[src/rtl/axis_rr_arbiter.sv]
// Packet-level round-robin arbiter: merges NUM_SRC AXI-Stream sources into one
// registered AXI-Stream master. A grant is taken in IDLE and held until the
// tlast beat of the granted source is accepted, so packets never interleave.
// m_tid carries the index of the source that produced each output beat.
//
// Handshake semantics (both sides): a beat transfers on a rising edge where
// tvalid && tready are both high. A source keeps tvalid and its payload
// stable until the transfer; tready never depends on any tvalid, only on the
// grant state and the fullness of the output register.
module axis_rr_arbiter #(
    parameter int NUM_SRC  = 4,
    parameter int DWIDTH   = 32,
    parameter int ID_WIDTH = (NUM_SRC > 1) ? $clog2(NUM_SRC) : 1
) (
    input  logic                          aclk,
    input  logic                          aresetn,
    input  logic [NUM_SRC-1:0]            s_tvalid,
    output logic [NUM_SRC-1:0]            s_tready,
    input  logic [NUM_SRC*DWIDTH-1:0]     s_tdata,
    input  logic [NUM_SRC*DWIDTH/8-1:0]   s_tkeep,
    input  logic [NUM_SRC-1:0]            s_tlast,
    output logic                          m_tvalid,
    input  logic                          m_tready,
    output logic [DWIDTH-1:0]             m_tdata,
    output logic [DWIDTH/8-1:0]           m_tkeep,
    output logic                          m_tlast,
    output logic [ID_WIDTH-1:0]           m_tid,
    output logic [31:0]                   pkt_cnt,
    output logic                          busy
);

    localparam int KWIDTH = DWIDTH / 8;

    typedef enum logic {
        IDLE = 1'b0,
        BUSY = 1'b1
    } state_t;

    state_t              state;
    state_t              state_nxt;
    logic [ID_WIDTH-1:0] ptr;
    logic [ID_WIDTH-1:0] ptr_nxt;
    logic [ID_WIDTH-1:0] g;
    logic [ID_WIDTH-1:0] g_nxt;

    logic                out_free;
    logic                accept;
    logic                sel_valid;
    logic                sel_last;
    logic [DWIDTH-1:0]   sel_data;
    logic [KWIDTH-1:0]   sel_keep;
    logic [ID_WIDTH-1:0] pick;
    logic                pick_found;

    // (base + k) modulo NUM_SRC, for base in 0..NUM_SRC-1 and k in 0..NUM_SRC
    function automatic logic [ID_WIDTH-1:0] wrap_add(input logic [ID_WIDTH-1:0] base,
                                                     input int k);
        int sum;
        sum = int'(base) + k;
        if (sum >= NUM_SRC) begin
            sum = sum - NUM_SRC;
        end
        return ID_WIDTH'(sum);
    endfunction

    // Output register can take a new beat when empty or draining this cycle
    assign out_free = !m_tvalid || m_tready;
    assign busy     = (state == BUSY);

    // Select the granted source's stream signals
    always_comb begin
        sel_valid = 1'b0;
        sel_last  = 1'b0;
        sel_data  = '0;
        sel_keep  = '0;
        for (int i = 0; i < NUM_SRC; i++) begin
            if (g == ID_WIDTH'(i)) begin
                sel_valid = s_tvalid[i];
                sel_last  = s_tlast[i];
                sel_data  = s_tdata[i*DWIDTH +: DWIDTH];
                sel_keep  = s_tkeep[i*KWIDTH +: KWIDTH];
            end
        end
    end

    // Only the granted source sees tready, and only while BUSY
    always_comb begin
        s_tready = '0;
        for (int i = 0; i < NUM_SRC; i++) begin
            s_tready[i] = (state == BUSY) && (g == ID_WIDTH'(i)) && out_free;
        end
    end

    assign accept = (state == BUSY) && sel_valid && out_free;

    // Round-robin search starting at ptr: first valid source wins
    always_comb begin
        pick       = '0;
        pick_found = 1'b0;
        for (int k = 0; k < NUM_SRC; k++) begin
            if (!pick_found && s_tvalid[wrap_add(ptr, k)]) begin
                pick       = wrap_add(ptr, k);
                pick_found = 1'b1;
            end
        end
    end

    // Grant FSM next-state: lock grant in IDLE, release on accepted tlast
    always_comb begin
        state_nxt = state;
        g_nxt     = g;
        ptr_nxt   = ptr;
        case (state)
            IDLE: begin
                if (pick_found) begin
                    g_nxt     = pick;
                    state_nxt = BUSY;
                end
            end
            BUSY: begin
                if (accept && sel_last) begin
                    state_nxt = IDLE;
                    ptr_nxt   = wrap_add(g, 1);
                end
            end
            default: begin
                state_nxt = IDLE;
            end
        endcase
    end

    // Grant FSM state, grant index and round-robin pointer registers
    always_ff @(posedge aclk or negedge aresetn) begin
        if (!aresetn) begin
            state <= IDLE;
            ptr   <= '0;
            g     <= '0;
        end else begin
            state <= state_nxt;
            ptr   <= ptr_nxt;
            g     <= g_nxt;
        end
    end

    // Output register slice: load on accept, drain when taken downstream
    always_ff @(posedge aclk or negedge aresetn) begin
        if (!aresetn) begin
            m_tvalid <= 1'b0;
            m_tdata  <= '0;
            m_tkeep  <= '0;
            m_tlast  <= 1'b0;
            m_tid    <= '0;
        end else if (accept) begin
            m_tvalid <= 1'b1;
            m_tdata  <= sel_data;
            m_tkeep  <= sel_keep;
            m_tlast  <= sel_last;
            m_tid    <= g;
        end else if (m_tready) begin
            m_tvalid <= 1'b0;
        end
    end

    // Count packets as their tlast beat leaves the master port
    always_ff @(posedge aclk or negedge aresetn) begin
        if (!aresetn) begin
            pkt_cnt <= '0;
        end else if (m_tvalid && m_tready && m_tlast) begin
            pkt_cnt <= pkt_cnt + 32'd1;
        end
    end

endmodule

[config.mk]
export PLATFORM = asap7
export DESIGN_NAME = axis_rr_arbiter
export DESIGN_NICKNAME = d
export VERILOG_FILES = /design/src/rtl/axis_rr_arbiter.sv
export SDC_FILE = /design/constraint.sdc
export NUM_CORES = 1
export LEC_CHECK = 0
export BUFFER_PORTS_ARGS = -buffer_cell BUFx2_ASAP7_75t_R
export CAP_MARGIN = 20
export CORE_AREA = 1 1 10.9 15
export CORNER = BC
export CTS_BUF_LIST = BUFx8_ASAP7_75t_R
export CTS_CLUSTER_SIZE = 16
export DETAILED_ROUTE_END_ITERATION = 7
export DIE_AREA = 0 0 11.9 16
export PLACE_DENSITY = 0.87
export SLEW_MARGIN = 25
export SYNTH_ARGS = -nofsm -noshare
export SYNTH_HDL_FRONTEND = slang
export SYNTH_SLANG_ARGS = --single-unit
[constraint.sdc]
# times in ps, capacitances in fF
create_clock -name aclk -period 470 [get_ports aclk]
set_clock_uncertainty 20 [all_clocks]
set_input_delay 94 -clock aclk [delete_from_list [all_inputs] [get_ports aclk]]
set_output_delay 94 -clock aclk [all_outputs]
set_load 5 [all_outputs]
# Yosys cells after proc, flatten, opt, wreduce, memory -nomap -nowiden
# Cells that the tools add are included.
[classes]
n_bitwise = 1
eq_ne = 3
n_reduce_logical = 25
addsub = 10
order_cmp = 9
muxes = 42
[op_table]
columns = ["operator", "count"]
rows = [
  ["32-bit two-way mux", 4],
  ["32-bit by 1-bit adder with 32-bit output (second input constant)", 1],
  ["1-bit two-way mux", 20],
  ["2-bit two-way mux", 9],
  ["1-bit logical AND", 16],
  ["4-bit two-way mux", 4],
  ["3-bit >= comparator (second input constant)", 4],
  ["2-bit by 3-bit < comparator with 1-bit output (second input constant)", 4],
  ["2-bit by 1-bit subtractor with 2-bit output (second input constant)", 5],
  ["1-bit binary-select mux with 2-bit select", 4],
  ["2-bit by 1-bit adder with 3-bit output (second input constant)", 2],
  ["2-bit by 2-bit adder with 3-bit output (second input constant)", 2],
  ["2-bit equality test (second input constant)", 2],
  ["1-bit logical NOT", 4],
  ["2-bit AND reduction", 2],
  ["2-bit by 3-bit >= comparator with 1-bit output (second input constant)", 1],
  ["2-bit by 1-bit equality test with 1-bit output (second input constant)", 1],
  ["2-bit logical NOT", 1],
  ["1-bit one-hot mux with 2 select lines", 1],
  ["2-bit nonzero test", 1],
  ["1-bit logical OR", 1],
  ["1-bit inverter", 1],
]
[totals]
regBits = 77
wordCells = 99
in_bits = 155
out_inout_bits = 77

# Logic depth before layout (Yosys ltp)
# Gate-level depths: netlist of the first run.
[depth]
depth_word = 16
depth_mapped = 7
mapped_depth_nobuf = 5

# Worst setup path after synthesis of the first run
# No wires, ideal clock.
[synth_timing]
kind = "register -> output"
from = "register g[1]"
to = "output port s_tready[3]"
path_stages_with_launch = 6
arrival_ps = 167.5
required_ps = 356.0
path_buffers = 3
path_slack_ps = 188.5
cell_sequence = "DFFASRHQNx1 > BUFx2 > BUFx2 > BUFx2 > OR4x1 > INVx1"
[synth_via]
elab_chain_cells = 3
[synth_rtl]
columns = ["item", "line_no", "rtl"]
rows = [
  ["start, declared", "43", "logic [ID_WIDTH-1:0] g;"],
  ["start signal, assigned", "141", "g <= g_nxt;"],
  ["2-bit equality test", "90", "s_tready[i] = (state == BUSY) && (g == ID_WIDTH'(i)) && out_free;"],
  ["1-bit logical AND (2 in a row)", "90", ""],
  ["end, declared", "18", "output logic [NUM_SRC-1:0] s_tready,"],
]
# No other way between the ends.

# Final worst setup path of the first run
[layout_timing]
from = "register g[0]"
to = "register m_tdata[29]"
[layout_via]
elab_chain_cells = 7
word_cells_on_any_way = 14
classes_between = "3 x eq/ne; 8 x mux; 3 x reduce/logical"
[layout_rtl]
columns = ["item", "line_no", "rtl"]
rows = [
  ["2-bit logical NOT", "77", "if (g == ID_WIDTH'(i)) begin"],
  ["1-bit two-way mux (4 in a row)", "77", ""],
  ["1-bit logical AND (2 in a row)", "94", "assign accept = (state == BUSY) && sel_valid && out_free;"],
  ["end signal, assigned", "155", "m_tdata <= sel_data;"],
  ["end, declared", "24", "output logic [DWIDTH-1:0] m_tdata,"],
]
# Parallel ways exist; a longest one is shown, timed or not.
# A chain may end at the register's enable or synchronous reset.

==> impl_metrics.yaml, run 1 <==
run_status:
  status: "complete, no violations"
die:
  die_h_um: 16
  core_area_um2: 135
  die_w_um: 11.9
  io_pins: 232
  initial_utilization_pct: 53.8
  dieArea_um2: 190
  rows: 51
clock_tree:
  cts_setup_buffers: 0
  cts_buffers: 9
  clk_latency_ps: 41
  cts_tree: "done"
  hold_buffers: 0
  ctsResizeCount: 0
  cts-root-buf: "BUFx8"
  cts-htree-levels: 3
  cts_buffer_depth: 2
  path_clk_slew_ps: 12
  clock-sinks: 77
routing:
  drt_iter0_drc: 141
  routedLengthm2_um: 504
  viasPerCell: 6.24
  wl_m3_um: 871
  top_layer_used: "M5"
  wire_per_inst_um: 1.84
  m4_length_um: 306
  routed_wl_mm: 1.78
  dr.pass1.iters: 4
  vias: 6033
  ant_nets: 0
  drc: 0
timing:
  setup_tns_ps: 0
  min_period_ps: 369
  hold-worst-slack_ps: 22.0
  fmax_mhz: 2710
  hold_viol_final: 0
  fin_crit_sh_pct: 78.5
  setup_violations: 0
  rsz0062_at_grt: "no"
  tightest_slew_ps: 170
  maxSlewHeadroom_pct: 46.8
  slew_violations: 0
worst_setup_path:
  crit_path_end_kind: "flip-flop"
  critPathKind: "reg -> reg"
  startpoint_type: "flip-flop"
  cp_max_fo: 46
  cp.arrival_ps: 384
  cp.required_ps: 485
power:
  vdd_ir_drop_max_v: 0.00472
  p_per_area_mw_per_mm2: 17500
  p_leak_nw: 52.0
place:
  routabilityCongestion: 0.571
  port_buffers: 231
  dp_hpwl_mm: 1.47
  placed_area_um2: 93.6
cells_and_area:
  utilization_pct: 71.1
  diodes: 0
  nFillCells: 735
  area_growth_pct: 32.1
  drive_gt1_share_pct: 50.8
  final_nets: 1015
  final_area_um2: 96.2
synthesis:
  synth_warnings: 1
  synthCells: 573
  synth_seq_cells: 77
  synth-seq-area-share_pct: 40.1
  yosysUniqueCellTypes: 27
  avgSynthCellArea_um2: 0.127
  netlist_area_um2: 72.8
min_path:
  hp-class: "reg -> reg"
global_routing:
  grt_max_degree: 78
  grt_pass1_wl_mm: 2.86
  grt_usage_pct: 11.6
  grt_pass1_vias: 6082
  grt_overflow: 0
run:
  maxCapViolations: 0
-- critical path: stages, from the launching register on --
cell,delay (ps)
DFFASRHQNx1,40
BUFx3,37
INVx1,15
BUFx3,37
AND3x1,32
NOR3x1,66
OA211x2,65
AO21x1,18
-- layout by cell type, fill, tap and decap left out, drive strengths merged --
cell / instances
BUF: 248
AO21: 115
INV: 89
AND2: 78
DFFASRHQN: 77
TIEHI: 77
OR2: 40
OA211: 38
XNOR2: 29
OR3: 20
OR4: 13
NAND2: 6
OR5: 6
NOR2: 5
AND3: 5
OA21: 5
OAI21: 4
AOI21: 2
AO32: 2
AO221: 1
NOR3: 1
XOR2: 1
AOI221: 1
AO22: 1
AOI22: 1
-- logic make-up (layout without fill, tap and decap cells) --
group                     after synthesis  count (layout)  share of synthesized area, %
AOI/OAI and AO/OA                     170             170                          22.8
xor gates and xnor gates               30              30                          6.71
buffers and inverters                 121             337                          8.85
DFF                                    77              77                          40.1
other                                   1              77                        0.0601
and+or+nand+nor                       174             174                          21.5
-- stage by stage --
stage | cells | power (mW) | setup WS, ps
2_1_floorplan | 649 | 1.30 | 188
3_3_place_gp | 950 | 1.47 | 125
3_5_place_dp | 950 | 1.49 | 120
4_1_cts | 966 | 1.68 | 117
5_1_grt | 967 | 1.74 | 86.9
6_report | 967 | 1.68 | 101
-- power breakdown --
part           internal (mW)  switching (mW)
sequential             0.370          0.0587
combinational          0.517           0.539
clock                  0.109          0.0871
-- worst paths after layout --
| check | start | endpoint | slack [ps] | depth (start not counted) |
|---|---|---|---|---|
| setup / recovery | g[0] | m_tdata[29] | 101 | 7 |
| hold / removal | pkt_cnt[31] | pkt_cnt[31] | 22 | 2 |
| setup reg to reg | g[0] | m_tdata[29] | 101 | 7 |
| hold reg to reg | pkt_cnt[31] | pkt_cnt[31] | 22 | 2 |
| max in group asynchronous | aresetn | m_tdata[11] | 325 | 2 |
| min in group asynchronous | aresetn | pkt_cnt[30] | 37 | 1 |
-- final cells by class --
cell class	instances	area, um^2	share of cell area, %
multi-input combinational	374	37.1	38.6
sequential	77	29.2	30.4
timing repair buffer	237	17.6	18.3
inverter	84	3.69	3.84
tie	77	3.37	3.50
tap	102	2.97	3.09
clock buffer	11	1.92	2.00
clock inverter	5	0.306	0.318
-- state kept, by name (all words and copies together), names as in the netlist --
register  flops
busy          1
pkt_cnt      32
m_tid         2
m_tdata      32
ptr           2
m_tkeep       4
g             2
m_tlast       1
m_tvalid      1
-- cell usage after synthesis --
master       number  area, um^2
AND2x2           78        6.82
AND3x1            5       0.437
AO21x1          115        10.1
AO221x1           1       0.146
AO22x1            1       0.131
AO32x1            2       0.233
AOI21x1           2       0.233
AOI221x1          1       0.204
AOI22x1           1       0.146
BUFx2            36        2.62
BUFx6f            1       0.146
DFFASRHQNx1      77        29.2
INVx1            84        3.67
NAND2x1           6       0.525
NOR2x1            5       0.437
NOR3x1            1       0.160
OA211x2          38        4.43
OA21x2            5       0.510
OAI21x1           4       0.467
OR2x2            40        3.50
OR3x1            20        1.75
OR4x1            13        1.33
OR5x1             6       0.700
TIEHIx1           1      0.0437
XNOR2x1           5       0.875
XNOR2x2          24        3.85
XOR2x2            1       0.160
-- metal layers --
| metal | track usage [%] | vias up |
|---|---|---|
| M1 | - | 2375 |
| M2 | 21.6 | 3071 |
| M3 | 23.2 | 479 |
| M4 | 7.72 | 108 |
| M5 | 4.60 | 0 |
| M6 | 0 | 0 |
| M7 | 0 | - |
Power figures use the tool's default switching activity.
==> run 2, diff against run 1 <==
--- a/config.mk
+++ b/config.mk
@@ -7,13 +7,13 @@
 export LEC_CHECK = 0
 export BUFFER_PORTS_ARGS = -buffer_cell BUFx2_ASAP7_75t_R
 export CAP_MARGIN = 20
-export CORE_AREA = 1 1 10.9 15
+export CORE_AREA = 1 1 11.8 16.2
 export CORNER = BC
 export CTS_BUF_LIST = BUFx8_ASAP7_75t_R
 export CTS_CLUSTER_SIZE = 16
 export DETAILED_ROUTE_END_ITERATION = 7
-export DIE_AREA = 0 0 11.9 16
-export PLACE_DENSITY = 0.87
+export DIE_AREA = 0 0 12.8 17.2
+export PLACE_DENSITY = 0.78
 export SLEW_MARGIN = 25
 export SYNTH_ARGS = -nofsm -noshare
 export SYNTH_HDL_FRONTEND = slang
==> constraint.sdc (replaced) <==
# times in ps, capacitances in fF
create_clock -name aclk -period 320 [get_ports aclk]
set_clock_uncertainty 20 [all_clocks]
set_input_delay 64 -clock aclk [delete_from_list [all_inputs] [get_ports aclk]]
set_output_delay 64 -clock aclk [all_outputs]
set_load 5 [all_outputs]
==> impl_metrics.yaml, run 2 (synthesis results as in run 1) <==
clock_tree:
  cts_buffer_depth: 2
  cts_setup_buffers: 0
  ctsResizeCount: 0
  cts_tree: "done"
  cts-htree-levels: 3
  hold_buffers: 0
  path_clk_slew_ps: 13
  cts-root-buf: "BUFx8"
  clock-sinks: 77
  clk_latency_ps: 41
  cts_buffers: 9
place:
  placed_area_um2: 94.4
  dp_cells: 964
  dp_hpwl_mm: 1.45
  routabilityCongestion: 0.568
  port_buffers: 231
cells_and_area:
  final_common_cell: "BUFx2"
  top_regs: "m_tdata: 32 flops, pkt_cnt: 32 flops, m_tkeep: 4 flops"
  utilization_pct: 59.5
  final_nets: 1018
  drive_gt1_share_pct: 51.0
  final_area_um2: 96.8
  area_growth_pct: 32.9
  diodes: 0
  final_cell_mix: "BUFx2, AO21x1, INVx1"
  final_cells: 980
die:
  die_h_um: 17.2
  rows: 56
  io_pins: 232
  dieArea_um2: 220
  core_area_um2: 162
  initial_utilization_pct: 44.8
  die_w_um: 12.8
global_routing:
  grt_max_degree: 70
  grt_pass1_vias: 5859
  grt_usage_pct: 9.93
  grt_pass1_wl_mm: 2.83
  grt_overflow: 0
routing:
  drt_iter0_drc: 152
  drc: 0
  m4_length_um: 320
  dr.pass1.iters: 3
  wire_per_inst_um: 1.84
  vias: 6094
  wl_m3_um: 815
  routed_wl_mm: 1.80
  ant_nets: 0
  routedLengthm2_um: 560
  viasPerCell: 6.22
power:
  p_per_area_mw_per_mm2: 25500
  vdd_ir_drop_max_v: 0.0106
  p_leak_nw: 52.3
worst_setup_path:
  startpoint: "g[0]"
  critPathKind: "reg -> out"
  crit_path_end_kind: "primary output"
  reg2reg_depth: 6
  cp_max_fo: 39
  timing.rr.start: "g[1]"
  cp.required_ps: 236
  cp.arrival_ps: 202
  startpoint_type: "flip-flop"
timing:
  fmax_mhz: 3490
  min_period_ps: 286
  setup_tns_ps: 0
  setup_violations: 0
  maxSlewHeadroom_pct: 67.6
  tightest_slew_ps: 104
  slew_violations: 0
  rsz0062_at_grt: "no"
  fin_crit_sh_pct: 89.5
  hold_viol_final: 0
run:
  maxCapViolations: 0
run_status:
  status: "complete, no violations"
min_path:
  hp-class: "in -> async"
## run 2: changes by cell type in the layout (fill, tap and decap cells not counted), sizes merged
cell  before  now
BUF      248  251
## run 2: worst max-delay path, cell delays in order (launching register included)
cell and delay [ps]:
DFFASRHQNx1 62, INVx1 17, BUFx3 35, AND3x1 27, BUFx2 20
## run 2: worst paths after layout
kind | endpoint | slack (ps)
worst max-delay path | s_tready[1] | 34
worst min-delay path | pkt_cnt[31] | 15
worst max register to register | m_tkeep[3] | 48
worst min register to register | pkt_cnt[31] | 22
max in group asynchronous | ptr[1] | 192
min in group aclk | pkt_cnt[31] | 22
## run 2: final cells by class
cell class	count	area, um^2
sequential	77	29.2
inverter	84	3.69
tap	112	3.27
clock buffer	11	1.92
tie	77	3.37
fill	961	65.7
multi-input combinational	374	37.1
timing repair buffer	240	17.8
clock inverter	5	0.408
## run 2: metrics by stage
step,hold WS (ps),worst slack (ps),power (mW)
detailed placement,22.5,48.6,2.18
floorplan,27.1,68.5,1.91
global route,17.4,27.6,2.56
finish,15.1,33.6,2.47
CTS,17.2,28.4,2.48
global placement,21.7,50.1,2.18
## run 2: per-layer routing
metal	part of all wire, %	track usage, %	vias up
M1	-	-	2383
M2	31	19.2	3118
M3	45	18.7	482
M4	18	7.41	107
M5	5.7	4.02	4
M6	0	0	0
M7	0	0	-
## run 2: power by group
part / leakage [nW] / switching [mW] / internal (mW)
registers: 9.04 / 0.0918 / 0.543
logic: 41.3 / 0.779 / 0.756
clock network: 1.97 / 0.138 / 0.164
total: 52.3 / 1.01 / 1.46
==> run 3, diff against run 2 <==
--- a/config.mk
+++ b/config.mk
@@ -13,6 +13,8 @@
 export CTS_CLUSTER_SIZE = 16
 export DETAILED_ROUTE_END_ITERATION = 7
 export DIE_AREA = 0 0 12.8 17.2
+export GPL_TIMING_DRIVEN = 0
+export HOLD_SLACK_MARGIN = 10.0
 export PLACE_DENSITY = 0.78
 export SLEW_MARGIN = 25
 export SYNTH_ARGS = -nofsm -noshare
==> impl_metrics.yaml, run 3 (synthesis results as in run 1) <==
place:
  port_buffers: 231
  placed_area_um2: 96.9
  pre_cts_slack_ps: 39.7
  routabilityCongestion: 0.563
  dp_hpwl_mm: 1.65
die:
  io_pins: 232
  die_w_um: 12.8
  die_h_um: 17.2
  core_area_um2: 162
  initial_utilization_pct: 44.8
  rows: 56
  dieArea_um2: 220
timing:
  setup_tns_ps: 0
  maxSlewHeadroom_pct: 75.0
  min_period_ps: 312
  fin_crit_sh_pct: 97.4
  worst_slack_ps: 8.43
  hold_viol_final: 0
  fmax_mhz: 3210
  slew_violations: 0
  tightest_slew_ps: 80.0
  setup_violations: 0
  rsz0062_at_grt: "no"
worst_setup_path:
  cp.required_ps: 236
  critPathKind: "reg -> out"
  path_buf_inv: 5
  cp.arrival_ps: 228
  cp_max_fo: 10
  crit_path_max_incr_delay_ps: 49
  r2r_slack_ps: 61
  timing.rr.start: "pkt_cnt[3]"
  reg2reg_depth: 6
  cp_top_family: "buffers and inverters"
  cp_slowest_cell: "DFFASRHQNx1"
  path_cells: "BUFx3 -> BUFx2 -> BUFx2 -> OR4x1 -> INVx1 -> BUFx2"
  crit_path_end_kind: "primary output"
  startpoint_type: "flip-flop"
  reg2reg_to: "pkt_cnt[23]"
  crit_top_cell: "BUFx2"
routing:
  viasPerCell: 6.13
  ant_nets: 0
  routed_wl_mm: 1.91
  routedLengthm2_um: 575
  m4_length_um: 321
  vias: 6191
  wl_m3_um: 913
  wire_per_inst_um: 1.89
  drc: 0
  dr.pass1.iters: 4
  drt_iter0_drc: 112
global_routing:
  grt_usage_pct: 10.6
  grt_max_degree: 31
  grt_pass1_vias: 6070
  grt_pass1_wl_mm: 2.97
  grt_overflow: 0
cells_and_area:
  diodes: 0
  area_growth_pct: 36.0
  final_area_um2: 99.0
  final_common_cell: "BUFx2"
  final_cell_mix: "BUFx2, AO21x1, INVx1"
  utilization_pct: 60.9
  final_nets: 1048
  ff_latch_area_um2: 29.2
  top_regs: "m_tdata: 32 flops, pkt_cnt: 32 flops, m_tkeep: 4 flops"
  drive_gt1_share_pct: 52.4
  multiInputGateArea_um2: 37.1
  nFillCells: 1001
run_status:
  status: "complete, no violations"
clock_tree:
  cts-root-buf: "BUFx8"
  cts_buffers: 9
  cts-htree-levels: 3
  cts_buffer_depth: 2
  hold_buffers: 0
  path_clk_slew_ps: 13
  clock-sinks: 77
  clk_latency_ps: 41
  cts_tree: "done"
power:
  p_per_area_mw_per_mm2: 25400
  p_leak_nw: 53.9
  vdd_ir_drop_max_v: 0.00670
min_path:
  hp-class: "in -> async"
run:
  maxCapViolations: 0
[run 3: routing by layer]
metal  global-route usage (%)  up-vias  share of wire [%]
M1                          -     2444                  -
M2                       19.5     3175                 30
M3                       21.1      461                 48
M4                       7.86      111                 17
M5                       4.11        0                5.3
M6                          0        0                  0
M7                          0        -                  0
[run 3: area by class of cell]
type,count,area share [%]
clock buffer,9,1.59
buffer,36,2.74
timing repair buffer,234,17.8
tap,112,3.30
multi-input combinational,374,37.5
tie,77,3.40
inverter,84,3.71
sequential,77,29.5
clock inverter,7,0.501
[run 3: how the worst max path moves through the flow]
stage	slack, ps	cells past startpoint	from	endpoint
floorplan	68	5	g[1]	s_tready[3]
global placement	40	6	g[1]	s_tready[3]
detailed placement	40	6	g[1]	s_tready[3]
CTS	2	6	g[1]	s_tready[3]
global route	0.3	6	g[1]	s_tready[3]
finish	8	6	g[1]	s_tready[3]
[run 3: through the flow]
stage / power (mW) / instances / hold WS (ps)
2_1_floorplan: 1.91 / 649 / 27.1
3_3_place_gp: 2.23 / 992 / 21.9
3_5_place_dp: 2.25 / 994 / 22.7
4_1_cts: 2.53 / 1011 / 12.5
5_1_grt: 2.60 / 1010 / 11.4
6_report: 2.51 / 1010 / 11.1
[run 3: timing repair]
item | in CTS | in global routing
endpoints found under the setup margin | 2 | 2
gates cloned | 0 | 0
setup buffers | 1 | 0
resized for setup | 0 | 1
pin swaps | 0 | 0
[run 3: power breakdown]
part           total (mW)  internal (mW)  switching [mW]  leakage, nW
logic                1.62          0.790           0.831         43.2
registers           0.616          0.542          0.0736         9.04
clock network       0.275          0.137           0.138         1.70
